The PDK used here is IHP SG13G2 with a modified .lib file: the timing, capacitance and power values were changed, while the .lef, .gds and wire RC files are unchanged. All results below are for the modified .lib, and differ from what the original PDK gives.

### config.mk
export PLATFORM = ihp-sg13g2
export DESIGN_NAME = jstk_spi_responder
export DESIGN_NICKNAME = d
export VERILOG_FILES = /design/src/rtl/jstk_spi_responder.sv
export SDC_FILE = /design/constraint.sdc
export NUM_CORES = 1
export LEC_CHECK = 0
export BUFFER_PORTS_ARGS = -buffer_cell sg13g2_buf_2
export CAP_MARGIN = 10
export CELL_PAD_IN_SITES_DETAIL_PLACEMENT = 1
export CELL_PAD_IN_SITES_GLOBAL_PLACEMENT = 2
export CORE_AREA = 18 18 169 112
export CTS_CLUSTER_DIAMETER = 150
export DETAILED_ROUTE_END_ITERATION = 16
export DIE_AREA = 0 0 187 130
export GPL_ROUTABILITY_DRIVEN = 0
export GPL_TIMING_DRIVEN = 0
export LIB_FILES = /design/modified/sg13g2_stdcell_typ_1p20V_25C.lib
export PLACE_DENSITY = 0.86
export SKIP_CTS_REPAIR_TIMING = 1
export SYNTH_ARGS = -nofsm -noshare
export SYNTH_HDL_FRONTEND = slang
export SYNTH_SLANG_ARGS = --single-unit
### constraint.sdc
create_clock -name clk50M -period 1.08 [get_ports clk50M]
set_input_delay 0.216 -clock clk50M [delete_from_list [all_inputs] [get_ports clk50M]]
set_output_delay 0.216 -clock clk50M [all_outputs]
set_load 0.02 [all_outputs]
### src/rtl/jstk_spi_responder.sv
// PmodJSTK-compatible SPI responder (mode 0, MSB first): serves the 5-byte X/Y/button report, captures the LED command.
// Optional malformed-frame reporting is enabled by defining JSTK_ERR_EN.

module jstk_sync #(
    parameter int STAGES = 2
) (
    input  logic clk,
    input  logic reset_n,
    input  logic d,
    output logic q
);
    logic [STAGES-1:0] ff;

    always_ff @(posedge clk or negedge reset_n) begin
        if (!reset_n) ff <= '0;
        else          ff <= {ff[STAGES-2:0], d};
    end

    assign q = ff[STAGES-1];
endmodule

module jstk_spi_responder #(
    parameter int SYNC_STAGES = 2,
    parameter int NUM_BYTES   = 5
) (
    input  logic       clk50M,
    input  logic       reset_n,
    input  logic       sck,
    input  logic       cs,
    input  logic       mosi,
    output logic       miso,
    input  logic [9:0] x_pos,
    input  logic [9:0] y_pos,
    input  logic [2:0] buttons,
    output logic [1:0] led,
    output logic       frame_done,
    output logic       frame_error,
    output logic [7:0] err_count
);
    localparam int NBITS = 8 * NUM_BYTES;
    localparam int CW    = $clog2(NBITS + 1);

    typedef enum logic [1:0] {ARMWAIT, IDLE, ACTIVE, OVERRUN} state_t;

    logic [2:0] raw_in, sync_out;
    logic       sck_s, cs_s, mosi_s, sck_q, cs_q;
    logic       sck_rise, sck_fall, cs_rise, cs_fall;

    assign raw_in = {sck, cs, mosi};

    jstk_sync #(.STAGES(SYNC_STAGES)) u_sync [2:0] (
        .clk     (clk50M),
        .reset_n (reset_n),
        .d       (raw_in),
        .q       (sync_out)
    );

    assign {sck_s, cs_s, mosi_s} = sync_out;

    always_ff @(posedge clk50M or negedge reset_n) begin
        if (!reset_n) begin
            sck_q <= 1'b0;
            cs_q  <= 1'b0;
        end else begin
            sck_q <= sck_s;
            cs_q  <= cs_s;
        end
    end

    assign sck_rise = sck_s & ~sck_q;
    assign sck_fall = ~sck_s & sck_q;
    assign cs_rise  = cs_s & ~cs_q;
    assign cs_fall  = ~cs_s & cs_q;

    // Report byte idx; zero past the last byte so miso idles low after the final bit.
    function automatic logic [7:0] tx_byte(input int idx, input logic [9:0] x, input logic [9:0] y,
                                           input logic [2:0] b);
        logic [7:0] r;
        r = 8'h00;
        if (idx < NUM_BYTES) begin
            case (idx)
                0:       r = x[7:0];
                1:       r = {6'b0, x[9:8]};
                2:       r = y[7:0];
                3:       r = {6'b0, y[9:8]};
                4:       r = {5'b0, b};
                default: r = 8'h00;
            endcase
        end
        return r;
    endfunction

    state_t      state;
    logic [CW-1:0] bit_cnt, bit_cnt_nx;
    logic [7:0]  tx_sr, cmd;
    logic [6:0]  rx_sr;
    logic [9:0]  snap_x, snap_y;
    logic [2:0]  snap_b;

    assign bit_cnt_nx = bit_cnt + CW'(1);

    always_ff @(posedge clk50M or negedge reset_n) begin
        if (!reset_n) begin
            state      <= ARMWAIT;
            bit_cnt    <= '0;
            tx_sr      <= '0;
            rx_sr      <= '0;
            cmd        <= '0;
            snap_x     <= '0;
            snap_y     <= '0;
            snap_b     <= '0;
            miso       <= 1'b0;
            led        <= 2'b00;
            frame_done <= 1'b0;
        end else begin
            frame_done <= 1'b0;
            case (state)
                ARMWAIT: begin
                    miso <= 1'b0;
                    if (cs_s) state <= IDLE;
                end
                IDLE: begin
                    miso <= 1'b0;
                    if (cs_fall) begin
                        snap_x  <= x_pos;
                        snap_y  <= y_pos;
                        snap_b  <= buttons;
                        tx_sr   <= tx_byte(0, x_pos, y_pos, buttons);
                        miso    <= x_pos[7];
                        bit_cnt <= '0;
                        state   <= ACTIVE;
                    end
                end
                ACTIVE: begin
                    // cs rise has priority over any sck edge seen in the same clock
                    if (cs_rise) begin
                        miso  <= 1'b0;
                        state <= IDLE;
                        if (bit_cnt == CW'(NBITS)) begin
                            frame_done <= 1'b1;
                            if (cmd[7:2] == 6'b100000) led <= cmd[1:0];
                        end
                    end else if (sck_rise) begin
                        if (bit_cnt == CW'(NBITS)) begin
                            miso  <= 1'b0;
                            state <= OVERRUN;
                        end else begin
                            rx_sr   <= {rx_sr[5:0], mosi_s};
                            bit_cnt <= bit_cnt_nx;
                            if (bit_cnt == CW'(7)) cmd <= {rx_sr, mosi_s};
                            if (bit_cnt_nx[2:0] == 3'd0)
                                tx_sr <= tx_byte(int'(bit_cnt_nx[CW-1:3]), snap_x, snap_y, snap_b);
                            else
                                tx_sr <= {tx_sr[6:0], 1'b0};
                        end
                    end else if (sck_fall) begin
                        miso <= tx_sr[7];
                    end
                end
                OVERRUN: begin
                    miso <= 1'b0;
                    if (cs_rise) state <= IDLE;
                end
                default: state <= ARMWAIT;
            endcase
        end
    end

`ifdef JSTK_ERR_EN
    logic bad_end;
    assign bad_end = cs_rise && ((state == ACTIVE && bit_cnt != CW'(NBITS)) || state == OVERRUN);

    always_ff @(posedge clk50M or negedge reset_n) begin
        if (!reset_n) begin
            frame_error <= 1'b0;
            err_count   <= 8'h00;
        end else begin
            frame_error <= bad_end;
            if (bad_end && err_count != 8'hFF) err_count <= err_count + 8'd1;
        end
    end
`else
    assign frame_error = 1'b0;
    assign err_count   = 8'h00;
`endif

endmodule

### ihp-sg13g2_excerpts/config.mk
# From ihp-sg13g2/config.mk (excerpt)
# The design's config.mk overrides what is set with ?=.
export DONT_USE_CELLS += \
sg13g2_lgcp_1 \
sg13g2_sighold \
sg13g2_slgcp_1 \
sg13g2_dfrbp_2
export IO_PLACER_V ?= Metal2
export IO_PLACER_H ?= Metal3
export CORE_MARGIN ?= 17.5
export PLACE_DENSITY ?= 0.65
export MIN_ROUTING_LAYER    ?= Metal2
export MAX_ROUTING_LAYER    ?= Metal5
### ihp-sg13g2_excerpts/tech.lef
# From ihp-sg13g2/lef/sg13g2_tech.lef (excerpt)
LAYER Metal1
  TYPE ROUTING ;
  DIRECTION HORIZONTAL ;
  PITCH 0.42 ;
  WIDTH 0.16 ;
END Metal1
LAYER Metal2
  TYPE ROUTING ;
  DIRECTION VERTICAL ;
  PITCH 0.48 ;
  WIDTH 0.20 ;
END Metal2
LAYER Metal3
  TYPE ROUTING ;
  DIRECTION HORIZONTAL ;
  PITCH 0.42 ;
  WIDTH 0.20 ;
END Metal3
LAYER Metal4
  TYPE ROUTING ;
  DIRECTION VERTICAL ;
  PITCH 0.48 ;
  WIDTH 0.20 ;
END Metal4
LAYER Metal5
  TYPE ROUTING ;
  DIRECTION HORIZONTAL ;
  PITCH 0.42 ;
  WIDTH 0.20 ;
END Metal5
# From ihp-sg13g2/lef/sg13g2_stdcell.lef (excerpt)
SITE CoreSite
  CLASS CORE ;
  SIZE 0.48 BY 3.78 ;
END CoreSite
### ihp-sg13g2_excerpts/setRC.tcl
# From ihp-sg13g2/setRC.tcl (excerpt)
# kohm/um and pF/um, for estimates until the routed wires are extracted.
set_layer_rc -layer Metal2 -resistance 2.53519E-03 -capacitance 1.69121E-04
set_layer_rc -layer Metal3 -resistance 1.54329E-03 -capacitance 1.82832E-04
set_layer_rc -layer Metal4 -resistance 6.31424E-04 -capacitance 1.66454E-04
set_layer_rc -layer Metal5 -resistance 6.84051E-04 -capacitance 8.57431E-05
set_wire_rc -signal -resistance 2.07259E-03 -capacitance 1.73072E-04
set_wire_rc -clock -resistance 2.48603E-03 -capacitance 1.44812E-04
### ihp-sg13g2_excerpts/modified/cells.lib
/* modified .lib (not the original values) */
/* Excerpt of the modified library that the flow read. Cells: for some kinds of gate, the type with
   the most instances after synthesis of the first run. It also covers part of the worst setup path
   after synthesis of the first run. Delay tables are given for some arcs of that path, cut to the
   rows and columns near its slews and loads. Of an arc's conditions, only those that set its delay
   on the path are kept. The other tables are samples, cut to their first index points. Other cells,
   attributes and tables are omitted. */
/* /design/modified/sg13g2_stdcell_typ_1p20V_25C.lib (modified) */
library (sg13g2_stdcell_typ_1p20V_25C) {
  delay_model : table_lookup;
  capacitive_load_unit (1,pf);
  leakage_power_unit : "1pW";
  time_unit : "1ns";
  voltage_unit : "1V";
  input_threshold_pct_fall : 50;
  input_threshold_pct_rise : 50;
  nom_voltage : 1.2;
  output_threshold_pct_fall : 50;
  output_threshold_pct_rise : 50;
  slew_lower_threshold_pct_fall : 20;
  slew_lower_threshold_pct_rise : 20;
  slew_upper_threshold_pct_fall : 80;
  slew_upper_threshold_pct_rise : 80;
  power_lut_template (POWER_7x7ds1) {
    variable_1 : input_transition_time;
    variable_2 : total_output_net_capacitance;
  }
  lu_table_template (TIMING_DELAY_7x7ds1) {
    variable_1 : input_net_transition;
    variable_2 : total_output_net_capacitance;
  }
  power_lut_template (passive_POWER_7x1ds1) {
    variable_1 : input_transition_time;
  }
  cell (sg13g2_a221oi_1) {
    area : 14.5152;
    cell_leakage_power : 82.0851;
    pin (Y) {
      direction : "output";
      function : "!((A1*A2)+(B1*B2)+C1)";
      max_capacitance : 0.3;
      timing () {
        related_pin : "A1";
        timing_sense : negative_unate;
        timing_type : combinational;
        cell_rise (TIMING_DELAY_7x7ds1) {
          index_1 ("0.0186, 0.0966, 0.174");
          index_2 ("0.001, 0.0234");
          values ( \
            "0.0875678, 0.252027", \
            "0.110812, 0.276996", \
            "0.126945, 0.295817" \
          );
        }
      }
      internal_power () {
        related_pin : "C1";
        rise_power (POWER_7x7ds1) {
          index_1 ("0.0186, 0.0966");
          index_2 ("0.001, 0.0234");
          values ( \
            "0.00489435, 0.00530471", \
            "0.00470618, 0.00499086" \
          );
        }
      }
    }
    pin (A1) {
      direction : "input";
      capacitance : 0.0024919;
    }
    pin (A2) {
      direction : "input";
      capacitance : 0.00252207;
    }
    pin (B1) {
      direction : "input";
      capacitance : 0.00245661;
    }
    pin (B2) {
      direction : "input";
      capacitance : 0.0025373;
    }
    pin (C1) {
      direction : "input";
      capacitance : 0.00239896;
    }
  }
  cell (sg13g2_and2_2) {
    area : 10.8864;
    pin (X) {
      direction : "output";
      function : "(A*B)";
      max_capacitance : 0.6;
      timing () {
        related_pin : "A";
        timing_sense : positive_unate;
        timing_type : combinational;
        cell_rise (TIMING_DELAY_7x7ds1) {
          index_1 ("0.0186, 0.0966");
          index_2 ("0.001, 0.0468, 0.078");
          values ( \
            "0.0755142, 0.147114, 0.187603", \
            "0.108967, 0.181341, 0.221829" \
          );
        }
      }
    }
    pin (A) {
      direction : "input";
      capacitance : 0.00203091;
    }
    pin (B) {
      direction : "input";
      capacitance : 0.00204258;
    }
  }
  cell (sg13g2_and3_1) {
    area : 12.7008;
    cell_leakage_power : 121.729;
    pin (X) {
      direction : "output";
      function : "(A*B*C)";
      max_capacitance : 0.3;
    }
    pin (A) {
      direction : "input";
      capacitance : 0.00202858;
    }
    pin (B) {
      direction : "input";
      capacitance : 0.00201153;
    }
    pin (C) {
      direction : "input";
      capacitance : 0.00201798;
    }
  }
  cell (sg13g2_buf_1) {
    area : 7.2576;
    cell_leakage_power : 87.1504;
    pin (X) {
      direction : "output";
      function : "A";
      max_capacitance : 0.3;
    }
    pin (A) {
      direction : "input";
      capacitance : 0.00190125;
    }
  }
  cell (sg13g2_buf_8) {
    area : 23.5872;
    pin (X) {
      direction : "output";
      function : "A";
      max_capacitance : 2.4;
      timing () {
        related_pin : "A";
        timing_sense : positive_unate;
        timing_type : combinational;
        cell_fall (TIMING_DELAY_7x7ds1) {
          index_1 ("0.0186, 0.0966");
          index_2 ("0.001, 0.1872");
          values ( \
            "0.0605192, 0.123441", \
            "0.0961901, 0.160273" \
          );
        }
      }
    }
    pin (A) {
      direction : "input";
      capacitance : 0.00719526;
    }
  }
  cell (sg13g2_dfrbpq_1) {
    area : 48.9888;
    cell_leakage_power : 362.466;
    pin (Q) {
      direction : "output";
      function : "IQ";
      max_capacitance : 0.3;
      timing () {
        related_pin : "CLK";
        timing_sense : non_unate;
        timing_type : rising_edge;
        cell_rise (TIMING_DELAY_7x7ds1) {
          index_1 ("0.0186, 0.0966");
          index_2 ("0.001, 0.0234");
          values ( \
            "0.123486, 0.175029", \
            "0.153168, 0.205165" \
          );
        }
      }
    }
    pin (CLK) {
      direction : "input";
      capacitance : 0.00246502;
      internal_power () {
        rise_power (passive_POWER_7x1ds1) {
          index_1 ("0.0186, 0.0966");
          values ( \
            "0.0169016, 0.0163106" \
          );
        }
      }
    }
    pin (D) {
      direction : "input";
      capacitance : 0.00126346;
    }
    pin (RESET_B) {
      direction : "input";
      capacitance : 0.00452713;
    }
    ff (IQ,IQN) {
      clear : "RESET_B'";
      clocked_on : "CLK";
      next_state : "D";
    }
  }
  cell (sg13g2_inv_1) {
    area : 5.4432;
    cell_leakage_power : 38.432;
    pin (Y) {
      direction : "output";
      function : "!(A)";
      max_capacitance : 0.3;
      timing () {
        related_pin : "A";
        timing_sense : negative_unate;
        timing_type : combinational;
        cell_rise (TIMING_DELAY_7x7ds1) {
          index_1 ("0.0186, 0.0966");
          index_2 ("0.001, 0.0234, 0.039");
          values ( \
            "0.0205647, 0.0848969, 0.128137", \
            "0.0398334, 0.127379, 0.172342" \
          );
        }
      }
    }
    pin (A) {
      direction : "input";
      capacitance : 0.00289612;
    }
  }
  cell (sg13g2_mux2_1) {
    area : 18.144;
    cell_leakage_power : 192.144;
    pin (X) {
      direction : "output";
      function : "(!S*A0)+(S*A1)";
      max_capacitance : 0.3;
      timing () {
        related_pin : "S";
        timing_sense : negative_unate;
        timing_type : combinational;
        when : "(A0 * !A1)";
        cell_rise (TIMING_DELAY_7x7ds1) {
          index_1 ("0.0186, 0.0966");
          index_2 ("0.001, 0.0234, 0.039");
          values ( \
            "0.0901384, 0.144147, 0.17822", \
            "0.116113, 0.170203, 0.204287" \
          );
        }
      }
      internal_power () {
        related_pin : "S";
        rise_power (POWER_7x7ds1) {
          index_1 ("0.0186, 0.0966, 0.174");
          index_2 ("0.001, 0.0234");
          values ( \
            "0.0118906, 0.0123892", \
            "0.0117709, 0.0122442", \
            "0.01173, 0.0121106" \
          );
        }
      }
    }
    pin (A0) {
      direction : "input";
      capacitance : 0.00300299;
    }
    pin (A1) {
      direction : "input";
      capacitance : 0.00311538;
    }
    pin (S) {
      direction : "input";
      capacitance : 0.00545433;
    }
  }
  cell (sg13g2_nand2_1) {
    area : 7.2576;
    cell_leakage_power : 86.9328;
    pin (Y) {
      direction : "output";
      function : "!(A*B)";
      max_capacitance : 0.3;
    }
    pin (A) {
      direction : "input";
      capacitance : 0.00303023;
    }
    pin (B) {
      direction : "input";
      capacitance : 0.00312703;
    }
  }
  cell (sg13g2_nand3_1) {
    area : 9.072;
    pin (Y) {
      direction : "output";
      function : "!(A*B*C)";
      max_capacitance : 0.3;
      timing () {
        related_pin : "C";
        timing_sense : negative_unate;
        timing_type : combinational;
        cell_fall (TIMING_DELAY_7x7ds1) {
          index_1 ("0.0186, 0.0966");
          index_2 ("0.001, 0.0234, 0.039");
          values ( \
            "0.0360052, 0.121283, 0.179829", \
            "0.0522225, 0.140971, 0.19983" \
          );
        }
      }
    }
    pin (A) {
      direction : "input";
      capacitance : 0.00302376;
    }
    pin (B) {
      direction : "input";
      capacitance : 0.00315996;
    }
    pin (C) {
      direction : "input";
      capacitance : 0.00312813;
    }
  }
  cell (sg13g2_nor2_1) {
    area : 7.2576;
    cell_leakage_power : 72.9727;
    pin (Y) {
      direction : "output";
      function : "!(A+B)";
      max_capacitance : 0.3;
    }
    pin (A) {
      direction : "input";
      capacitance : 0.00264539;
    }
    pin (B) {
      direction : "input";
      capacitance : 0.00253958;
    }
  }
  cell (sg13g2_nor2b_2) {
    area : 12.7008;
    pin (Y) {
      direction : "output";
      function : "!(A+!B_N)";
      max_capacitance : 0.6;
      timing () {
        related_pin : "B_N";
        timing_sense : positive_unate;
        timing_type : combinational;
        cell_rise (TIMING_DELAY_7x7ds1) {
          index_1 ("0.0186, 0.0966, 0.174");
          index_2 ("0.001, 0.0468, 0.078");
          values ( \
            "0.0659881, 0.179745, 0.255175", \
            "0.0979306, 0.211787, 0.287456", \
            "0.119137, 0.233659, 0.3093" \
          );
        }
      }
    }
    pin (A) {
      direction : "input";
      capacitance : 0.00493434;
    }
    pin (B_N) {
      direction : "input";
      capacitance : 0.00233201;
    }
  }
  cell (sg13g2_o21ai_1) {
    area : 9.072;
    cell_leakage_power : 84.8488;
    pin (Y) {
      direction : "output";
      function : "!((A1+A2)*B1)";
      max_capacitance : 0.3;
      timing () {
        related_pin : "A1";
        timing_sense : negative_unate;
        timing_type : combinational;
        cell_rise (TIMING_DELAY_7x7ds1) {
          index_1 ("0.0186, 0.0966");
          index_2 ("0.001, 0.0234, 0.039");
          values ( \
            "0.0414417, 0.138649, 0.20521", \
            "0.0591159, 0.15874, 0.225477" \
          );
        }
      }
    }
    pin (A1) {
      direction : "input";
      capacitance : 0.00256238;
    }
    pin (A2) {
      direction : "input";
      capacitance : 0.00253886;
    }
    pin (B1) {
      direction : "input";
      capacitance : 0.00243932;
    }
  }
  cell (sg13g2_or4_1) {
    area : 14.5152;
    cell_leakage_power : 94.3228;
    pin (X) {
      direction : "output";
      function : "(A+B+C+D)";
      max_capacitance : 0.3;
      timing () {
        related_pin : "D";
        timing_sense : positive_unate;
        timing_type : combinational;
        cell_fall (TIMING_DELAY_7x7ds1) {
          index_1 ("0.0966, 0.174, 0.3294");
          index_2 ("0.001, 0.0234, 0.039");
          values ( \
            "0.111606, 0.169947, 0.197763", \
            "0.127667, 0.186275, 0.214295", \
            "0.153274, 0.212935, 0.241148" \
          );
        }
      }
    }
    pin (A) {
      direction : "input";
      capacitance : 0.00248434;
    }
    pin (B) {
      direction : "input";
      capacitance : 0.00239726;
    }
    pin (C) {
      direction : "input";
      capacitance : 0.00236581;
    }
    pin (D) {
      direction : "input";
      capacitance : 0.002287;
    }
  }
  cell (sg13g2_tielo) {
    area : 7.2576;
    cell_leakage_power : 50.3278;
    pin (L_LO) {
      direction : "output";
      function : "0";
    }
  }
}
# results with the modified .lib
Cells and area after synthesis of the first run, for the excerpt's cell types
{"cell": "dfrbpq_1", "count": 66, "total_area_um2": 3233.3}
{"cell": "mux2_1", "count": 48, "total_area_um2": 870.9}
{"cell": "inv_1", "count": 16, "total_area_um2": 87.1}
{"cell": "buf_1", "count": 15, "total_area_um2": 108.9}
{"cell": "nand2_1", "count": 14, "total_area_um2": 101.6}
{"cell": "nand3_1", "count": 12, "total_area_um2": 108.9}
{"cell": "o21ai_1", "count": 12, "total_area_um2": 108.9}
{"cell": "a221oi_1", "count": 8, "total_area_um2": 116.1}
{"cell": "nor2_1", "count": 7, "total_area_um2": 50.8}
{"cell": "and3_1", "count": 4, "total_area_um2": 50.8}
{"cell": "or4_1", "count": 3, "total_area_um2": 43.5}
{"cell": "buf_8", "count": 2, "total_area_um2": 47.2}
{"cell": "nor2b_2", "count": 1, "total_area_um2": 12.7}
{"cell": "and2_2", "count": 1, "total_area_um2": 10.9}
{"cell": "tielo", "count": 1, "total_area_um2": 7.3}
{"cell": "other types (15)", "count": 50, "total_area_um2": 520.4}
{"cell": "all cells", "count": 260, "total_area_um2": 5479.2}

Slew, load and delay along the worst setup path after synthesis of the first run
No wires, ideal clock.
{"block": "synth_path_start", "path_kind": "register to register", "launch_clock_arrival_ns": 0.0000}
{"cell": "dfrbpq_1", "pins": "CLK to Q", "edge_in_out": "rise to rise", "in_slew_ns": 0.0000, "load_pF": 0.0133, "arc_delay_ns": 0.1446, "t_out_ns": 0.1446}
{"cell": "nor2b_2", "pins": "B_N to Y", "edge_in_out": "rise to rise", "in_slew_ns": 0.0507, "load_pF": 0.0171, "arc_delay_ns": 0.1192, "t_out_ns": 0.2638}
{"cell": "and2_2", "pins": "A to X", "edge_in_out": "rise to rise", "in_slew_ns": 0.0756, "load_pF": 0.0136, "arc_delay_ns": 0.1198, "t_out_ns": 0.3836}
{"cell": "nand3_1", "pins": "C to Y", "edge_in_out": "rise to fall", "in_slew_ns": 0.0437, "load_pF": 0.0178, "arc_delay_ns": 0.1060, "t_out_ns": 0.4895}
{"cell": "or4_1", "pins": "D to X", "edge_in_out": "fall to fall", "in_slew_ns": 0.1068, "load_pF": 0.0071, "arc_delay_ns": 0.1296, "t_out_ns": 0.6191}
{"cell": "buf_8", "pins": "A to X", "edge_in_out": "fall to fall", "in_slew_ns": 0.0370, "load_pF": 0.0432, "arc_delay_ns": 0.0833, "t_out_ns": 0.7024}
{"cell": "mux2_1", "pins": "S to X", "edge_in_out": "fall to rise", "in_slew_ns": 0.0309, "load_pF": 0.0012, "arc_delay_ns": 0.0948, "t_out_ns": 0.7972}
{"block": "synth_capture", "arrival_time_ns": 0.7972, "required_time_ns": 0.9886, "path_slack_ns": 0.1914}

# results with the modified .lib
==> results of run 1 <==
per-layer routing:
metal	vias up	global-route usage	routed length (µm)
Metal5	-	0	0
Metal4	0	0	209
Metal3	42	0.118	5630
Metal2	1050	0.132	5310
Metal1	1165	-	-
power breakdown:
part | internal, µW | switching (µW)
Clock | 3920 | 844
Combinational | 646 | 303
Sequential | 6210 | 211
synth_stat cells, drive strengths merged (6+ instances only):
cell     n  area (µm²)
dfrbpq  66        3230
mux2    48         871
buf     20         183
inv     16        87.1
nand2   14         102
nand3   12         109
o21ai   12         109
a221oi   8         116
a22oi    8        86.8
nor2     8        61.7
a21oi    6        54.4
nor2b    6        58.1
nor3     6        54.4
cell families after synthesis:
group,after synthesis,share of synthesized area
multiplexers,48,0.159
buffers and inverters,36,0.0493
other,1,0.00132
AO/OA/AOI/OAI,39,0.0784
AND/OR/NAND/NOR,70,0.122
flip-flops,66,0.590
metrics by stage:
step	area (µm²)	util
floorplan	5540	-
global placement	5820	0.426
detailed placement	5960	0.436
CTS	6790	0.497
global route	7020	0.513
finish	7020	0.513
area by class of cell:
cell class	count	area, µm²
Timing Repair Buffer	70	621
Clock inverter	14	76.2
Inverter	16	87.1
Clock buffer	17	749
Tie cell	9	65.3
Multi-Input combinational cell	157	1990
Sequential cell	66	3240
Fill cell	842	6660
Buffer	20	192
sequential cells by signal (all words and copies together), names as in the netlist, 2 cells and up:
name and count:
snap_x 10, snap_y 10, cmd 8, tx_sr 8, rx_sr 7, bit_cnt 6
u_sync.ff 6, snap_b 3, led 2, state 2
how the worst min path moves through the flow:
stage,start,to,slack (ns),cells past startpoint
4_1_cts,sck,u_sync[2].ff[0],0.02,1
3_3_place_gp,u_sync[0].ff[0],u_sync[0].ff[1],0.14,0
2_1_floorplan,u_sync[0].ff[0],u_sync[0].ff[1],0.14,0
3_5_place_dp,u_sync[2].ff[0],u_sync[2].ff[1],0.15,0
6_report,sck,u_sync[2].ff[0],0.04,1
5_1_grt,sck,u_sync[2].ff[0],0.0006,1
critical path: stages, from the launching register on:
cell      delay [ns]
dfrbpq_1        0.18
nor4_2          0.15
nand3_1         0.12
buf_2           0.11
a21oi_1         0.12
nor2_2          0.07
buf_2           0.12
mux2_1          0.11
==> qor.yml, run 1 <==
clk_pin_slew_ns: 0.03
tritoncts: "done"
antenna_found_initial: 0
synth_ff_type: "dfrbpq_1"
viasPerCell: 6.12
final_cell_mix: "dfrbpq_1, mux2_1, buf_1"
cp-start-kind: "flop"
fin_hold_ws_ns: 0.0352
status: "finished, violations left"
path_class: "flop to flop"
rows: 24
rr_worst_depth: 7
irDropWorstVdd_uv: 13300
vias: 2257
endpoint_kind: "flop"
drtIter0Drc: 112
coreArea_um2: 13700
setup_ws_ns: 0.00192
slew_headroom: 0.906
tapCellCount: 0
h-tree-depth: 4
io_pins: 41
period_needed_ns: 1.08
dpl.hpwl_mm: 7.84
hold_viol: 0
worstSetupEndpoint: "tx_sr[4]"
io_buffers: 31
nets: 385
finalCritPeriodShare: 0.998
p_leak_uw: 0.370
wl_per_cell_um: 30.2
syn_inst: 260
die_w_um: 187
tightest_slew_ns: 0.236
areaGrowthSynthToFinish_pct: 28.0
cts.sinks: 66
drv_fanout: 1
layout_commonest_cell: "dfrbpq_1"
r2r_start: "bit_cnt[4]"
grt_max_degree: 17
dieArea_um2: 24300
cap_violations: 0
tns_ns: 0
drt_pre_antenna_iters: 4
syn_area_um2: 5480
cts_buffers: 17
syn_area_per_cell_um2: 21.1
finalPower_uw: 12100
insertion_delay_ns: 0.26
p_per_area_nw_per_um2: 1730
layout-drive-gt1-share: 0.201
violations: "fanout limit"
grt_pass1_wl_mm: 16.7
r2r-end: "tx_sr[4]"
setup_viol: 0
pre_cts_slack_ns: -0.283
required_ns: 1.24
grt_pass1_vias: 2448
slew_viol_final: 0
yosysSeqAreaShare: 0.590
synth-seq-cells: 66
critPathLaunch: "bit_cnt[4]"
synth_cell_types: 30
clock_skew_ns: 0.0106
root_buffer: "buf_8"
worstPathArrival_ns: 1.24
drc: 0
cts_buffer_depth: 2
ant_nets: 0
yosys_warnings: 1
grt_overflow: 0
path_max_fanout: 7
wl_mm: 11.2
hold_path_class: "input pin to flop"
max_freq_mhz: 928
initial_core_util: 0.401
grt.total_usage: 0.0624
fp.dieH_um: 130
final-instance-count-excl-fill: 369
antenna_cells: 0
place_inst: 319
reg2reg_slack_ns: 0.002
No activity file was read; power rests on OpenSTA's default activity.
==> run 2, diff against run 1 <==
Settings changed: ABC_AREA set to 1, CORE_AREA 18 18 169 112 to 18 18 175 116, DIE_AREA 0 0 187 130 to 0 0 193 134, PLACE_DENSITY 0.86 to 0.85.
# results with the modified .lib
==> run 2 against run 1 <==
Effect of this change: the flow still finishes with violations (fanout limit); core utilization down 4.8 points; maximum frequency up 8.2%; worst setup slack better by 0.081 ns; first-iteration DRC count down 3.6%; largest cell class unchanged; critical path type unchanged; global-route usage down 0.15 points.
==> qor.yml, run 2 <==
final_cell_mix: "nand2_1, dfrbpq_1, inv_1"
insertion_delay_ns: 0.26
vias: 2351
tightest_slew_ns: 0.228
fillers: 1004
p_leak_uw: 0.427
wl_mm: 11.0
coreArea_um2: 14800
r2r_start: "state[0]"
design_area_um2: 6880
setup_viol: 0
violations: "fanout limit"
tritoncts: "done"
synth.most_common_cell: "nand2_1"
hold_path_class: "input pin to flop"
sw_frac_of_total: 0.131
antenna_found_initial: 0
grt_pass1_wl_mm: 17.2
cts_buffers: 17
synth_cell_types: 23
pre_cts_slack_ns: -0.151
power.internal_uw: 11300
cp.depth: 10
synth_compound_area_frac: 0.0982
grt_pass1_vias: 2668
syn_area_um2: 5480
critical_path.cell_chain: "inv_2, nand2_2, inv_4, nand4_1, nor2_2, nand3b_1, buf_4, buf_4, buf_2, o21ai_1"
die_w_um: 193
dieArea_um2: 25900
synth_top_area_frac: 0.590
synth-simple-area-share: 0.182
drtIter0Drc: 108
reg2reg_slack_ns: 0.08
required_ns: 1.24
wl_per_cell_um: 26.0
p_per_area_nw_per_um2: 1880
r2r-end: "cmd[1]"
io_pins: 41
seqPwrFrac: 0.521
finalCritPeriodShare: 0.923
h-tree-depth: 4
cp-start-kind: "flop"
antenna_cells: 0
synth_ff_type: "dfrbpq_1"
endpoint_kind: "flop"
critPathLaunch: "state[0]"
irDropWorstVdd_uv: 53000
layout-drive-gt1-share: 0.165
setup_ws_ns: 0.0832
grt_max_degree: 17
cts_buffer_depth: 2
synth_xor_area_frac: 0
critical-path-top-delay-family: "buffers and inverters"
status: "finished, violations left"
nets: 439
layout_commonest_cell: "nand2_1"
syn_area_per_cell_um2: 16.8
synth_top_area_cell: "dfrbpq_1"
worstPathArrival_ns: 1.16
final_util: 0.465
hold_viol: 0
clock_skew_ns: 0.00521
p_sw_uw: 1690
viasPerCell: 5.56
slew_viol_final: 0
rr_worst_depth: 10
combPwrFrac: 0.111
areaGrowthSynthToFinish_pct: 25.4
fp.dieH_um: 134
cpMaxStageDelayCell: "dfrbpq_1"
syn_inst: 326
ant_nets: 0
initial_core_util: 0.371
grt_overflow: 0
yosys-top-cells-area: "dfrbpq_1, nand2_1, o21ai_1, mux2_1, inv_1"
clkPwrFrac: 0.369
drt_pre_antenna_iters: 4
synth-seq-cells: 66
path_max_fanout: 8
io_buffers: 31
synth_comb_area_leader: "simple AND/OR/NAND/NOR gates"
dpl.hpwl_mm: 8.29
cap_violations: 0
yosysSeqAreaShare: 0.590
rows: 25
synth_commonest_cells: "nand2_1, dfrbpq_1, o21ai_1"
tapCellCount: 0
worstSetupEndpoint: "cmd[1]"
cts.sinks: 66
root_buffer: "buf_8"
period_needed_ns: 0.997
tns_ns: 0
max_stage_delay_ns: 0.16
reg.largest.list: "snap_x x10, snap_y x10"
grt.total_usage: 0.0608
drv_fanout: 1
yosys_warnings: 1
drc: 0
slew_headroom: 0.909
cp_common_cell: "buf_4"
synthMuxAreaShare: 0.0629
dpl_cell_area_um2: 5960
path_class: "flop to flop"
max_freq_mhz: 1000
clk_pin_slew_ns: 0.02
path_buf_inv: 5
[run 2: layer usage]
| metal | wire length [µm] | GRT usage | vias up | part of all wire |
|---|---|---|---|---|
| Metal5 | 0 | 0 | - | 0 |
| Metal2 | 5540 | 0.135 | 1057 | 0.50 |
| Metal4 | 35 | 0 | 0 | 0.0032 |
| Metal3 | 5410 | 0.110 | 10 | 0.49 |
| Metal1 | - | - | 1284 | - |
[run 2: how the worst min path moves through the flow]
stage	startpoint	to	depth (start not counted)
3_3_place_gp	u_sync[0].ff[0]	u_sync[0].ff[1]	0
4_1_cts	cs	u_sync[1].ff[0]	1
5_1_grt	mosi	u_sync[0].ff[0]	1
2_1_floorplan	u_sync[0].ff[0]	u_sync[0].ff[1]	0
6_report	mosi	u_sync[0].ff[0]	1
3_5_place_dp	u_sync[1].ff[0]	u_sync[1].ff[1]	0
[run 2: worst register-to-register path, stage delays in order (launching register included)]
cell	delay [ns]
dfrbpq_1	0.16
inv_2	0.04
nand2_2	0.05
inv_4	0.05
nand4_1	0.11
nor2_2	0.11
nand3b_1	0.06
buf_4	0.09
buf_4	0.08
buf_2	0.10
o21ai_1	0.06
[run 2: per-stage QoR]
stage,total power [µW],hold slack [ns],cells
after detailed placement,8190,0.146,384
final,13000,0.0310,423
after global placement,8070,0.144,365
after floorplan,7750,0.144,334
after global routing,13400,0.0105,423
after CTS,13000,0.0173,415
[run 2: power groups by stage]
stage / Combinational, µW / Sequential, µW / Clock (µW)
floorplan: 1010 / 6740 / 0
global placement: 1290 / 6790 / 0
detailed placement: 1390 / 6800 / 0
CTS: 1400 / 6760 / 4820
global route: 1600 / 6810 / 4940
finish: 1430 / 6750 / 4780
[run 2: cell families after synthesis]
logic type / after synthesis
AND/OR/NAND/NOR: 126
flip-flops: 66
AO/OA/AOI/OAI: 58
buffers and inverters: 56
multiplexers: 19
other: 1
[run 2: layout make-up]
class,instances,area [µm²],share of cell area
inverter,39,221,0.0322
clock inverter,14,76.2,0.0111
buffer,17,143,0.0208
sequential,66,3230,0.470
tie,9,65.3,0.00949
timing repair buffer,58,499,0.0725
clock buffer,17,749,0.109
multi-input combinational,203,1890,0.275
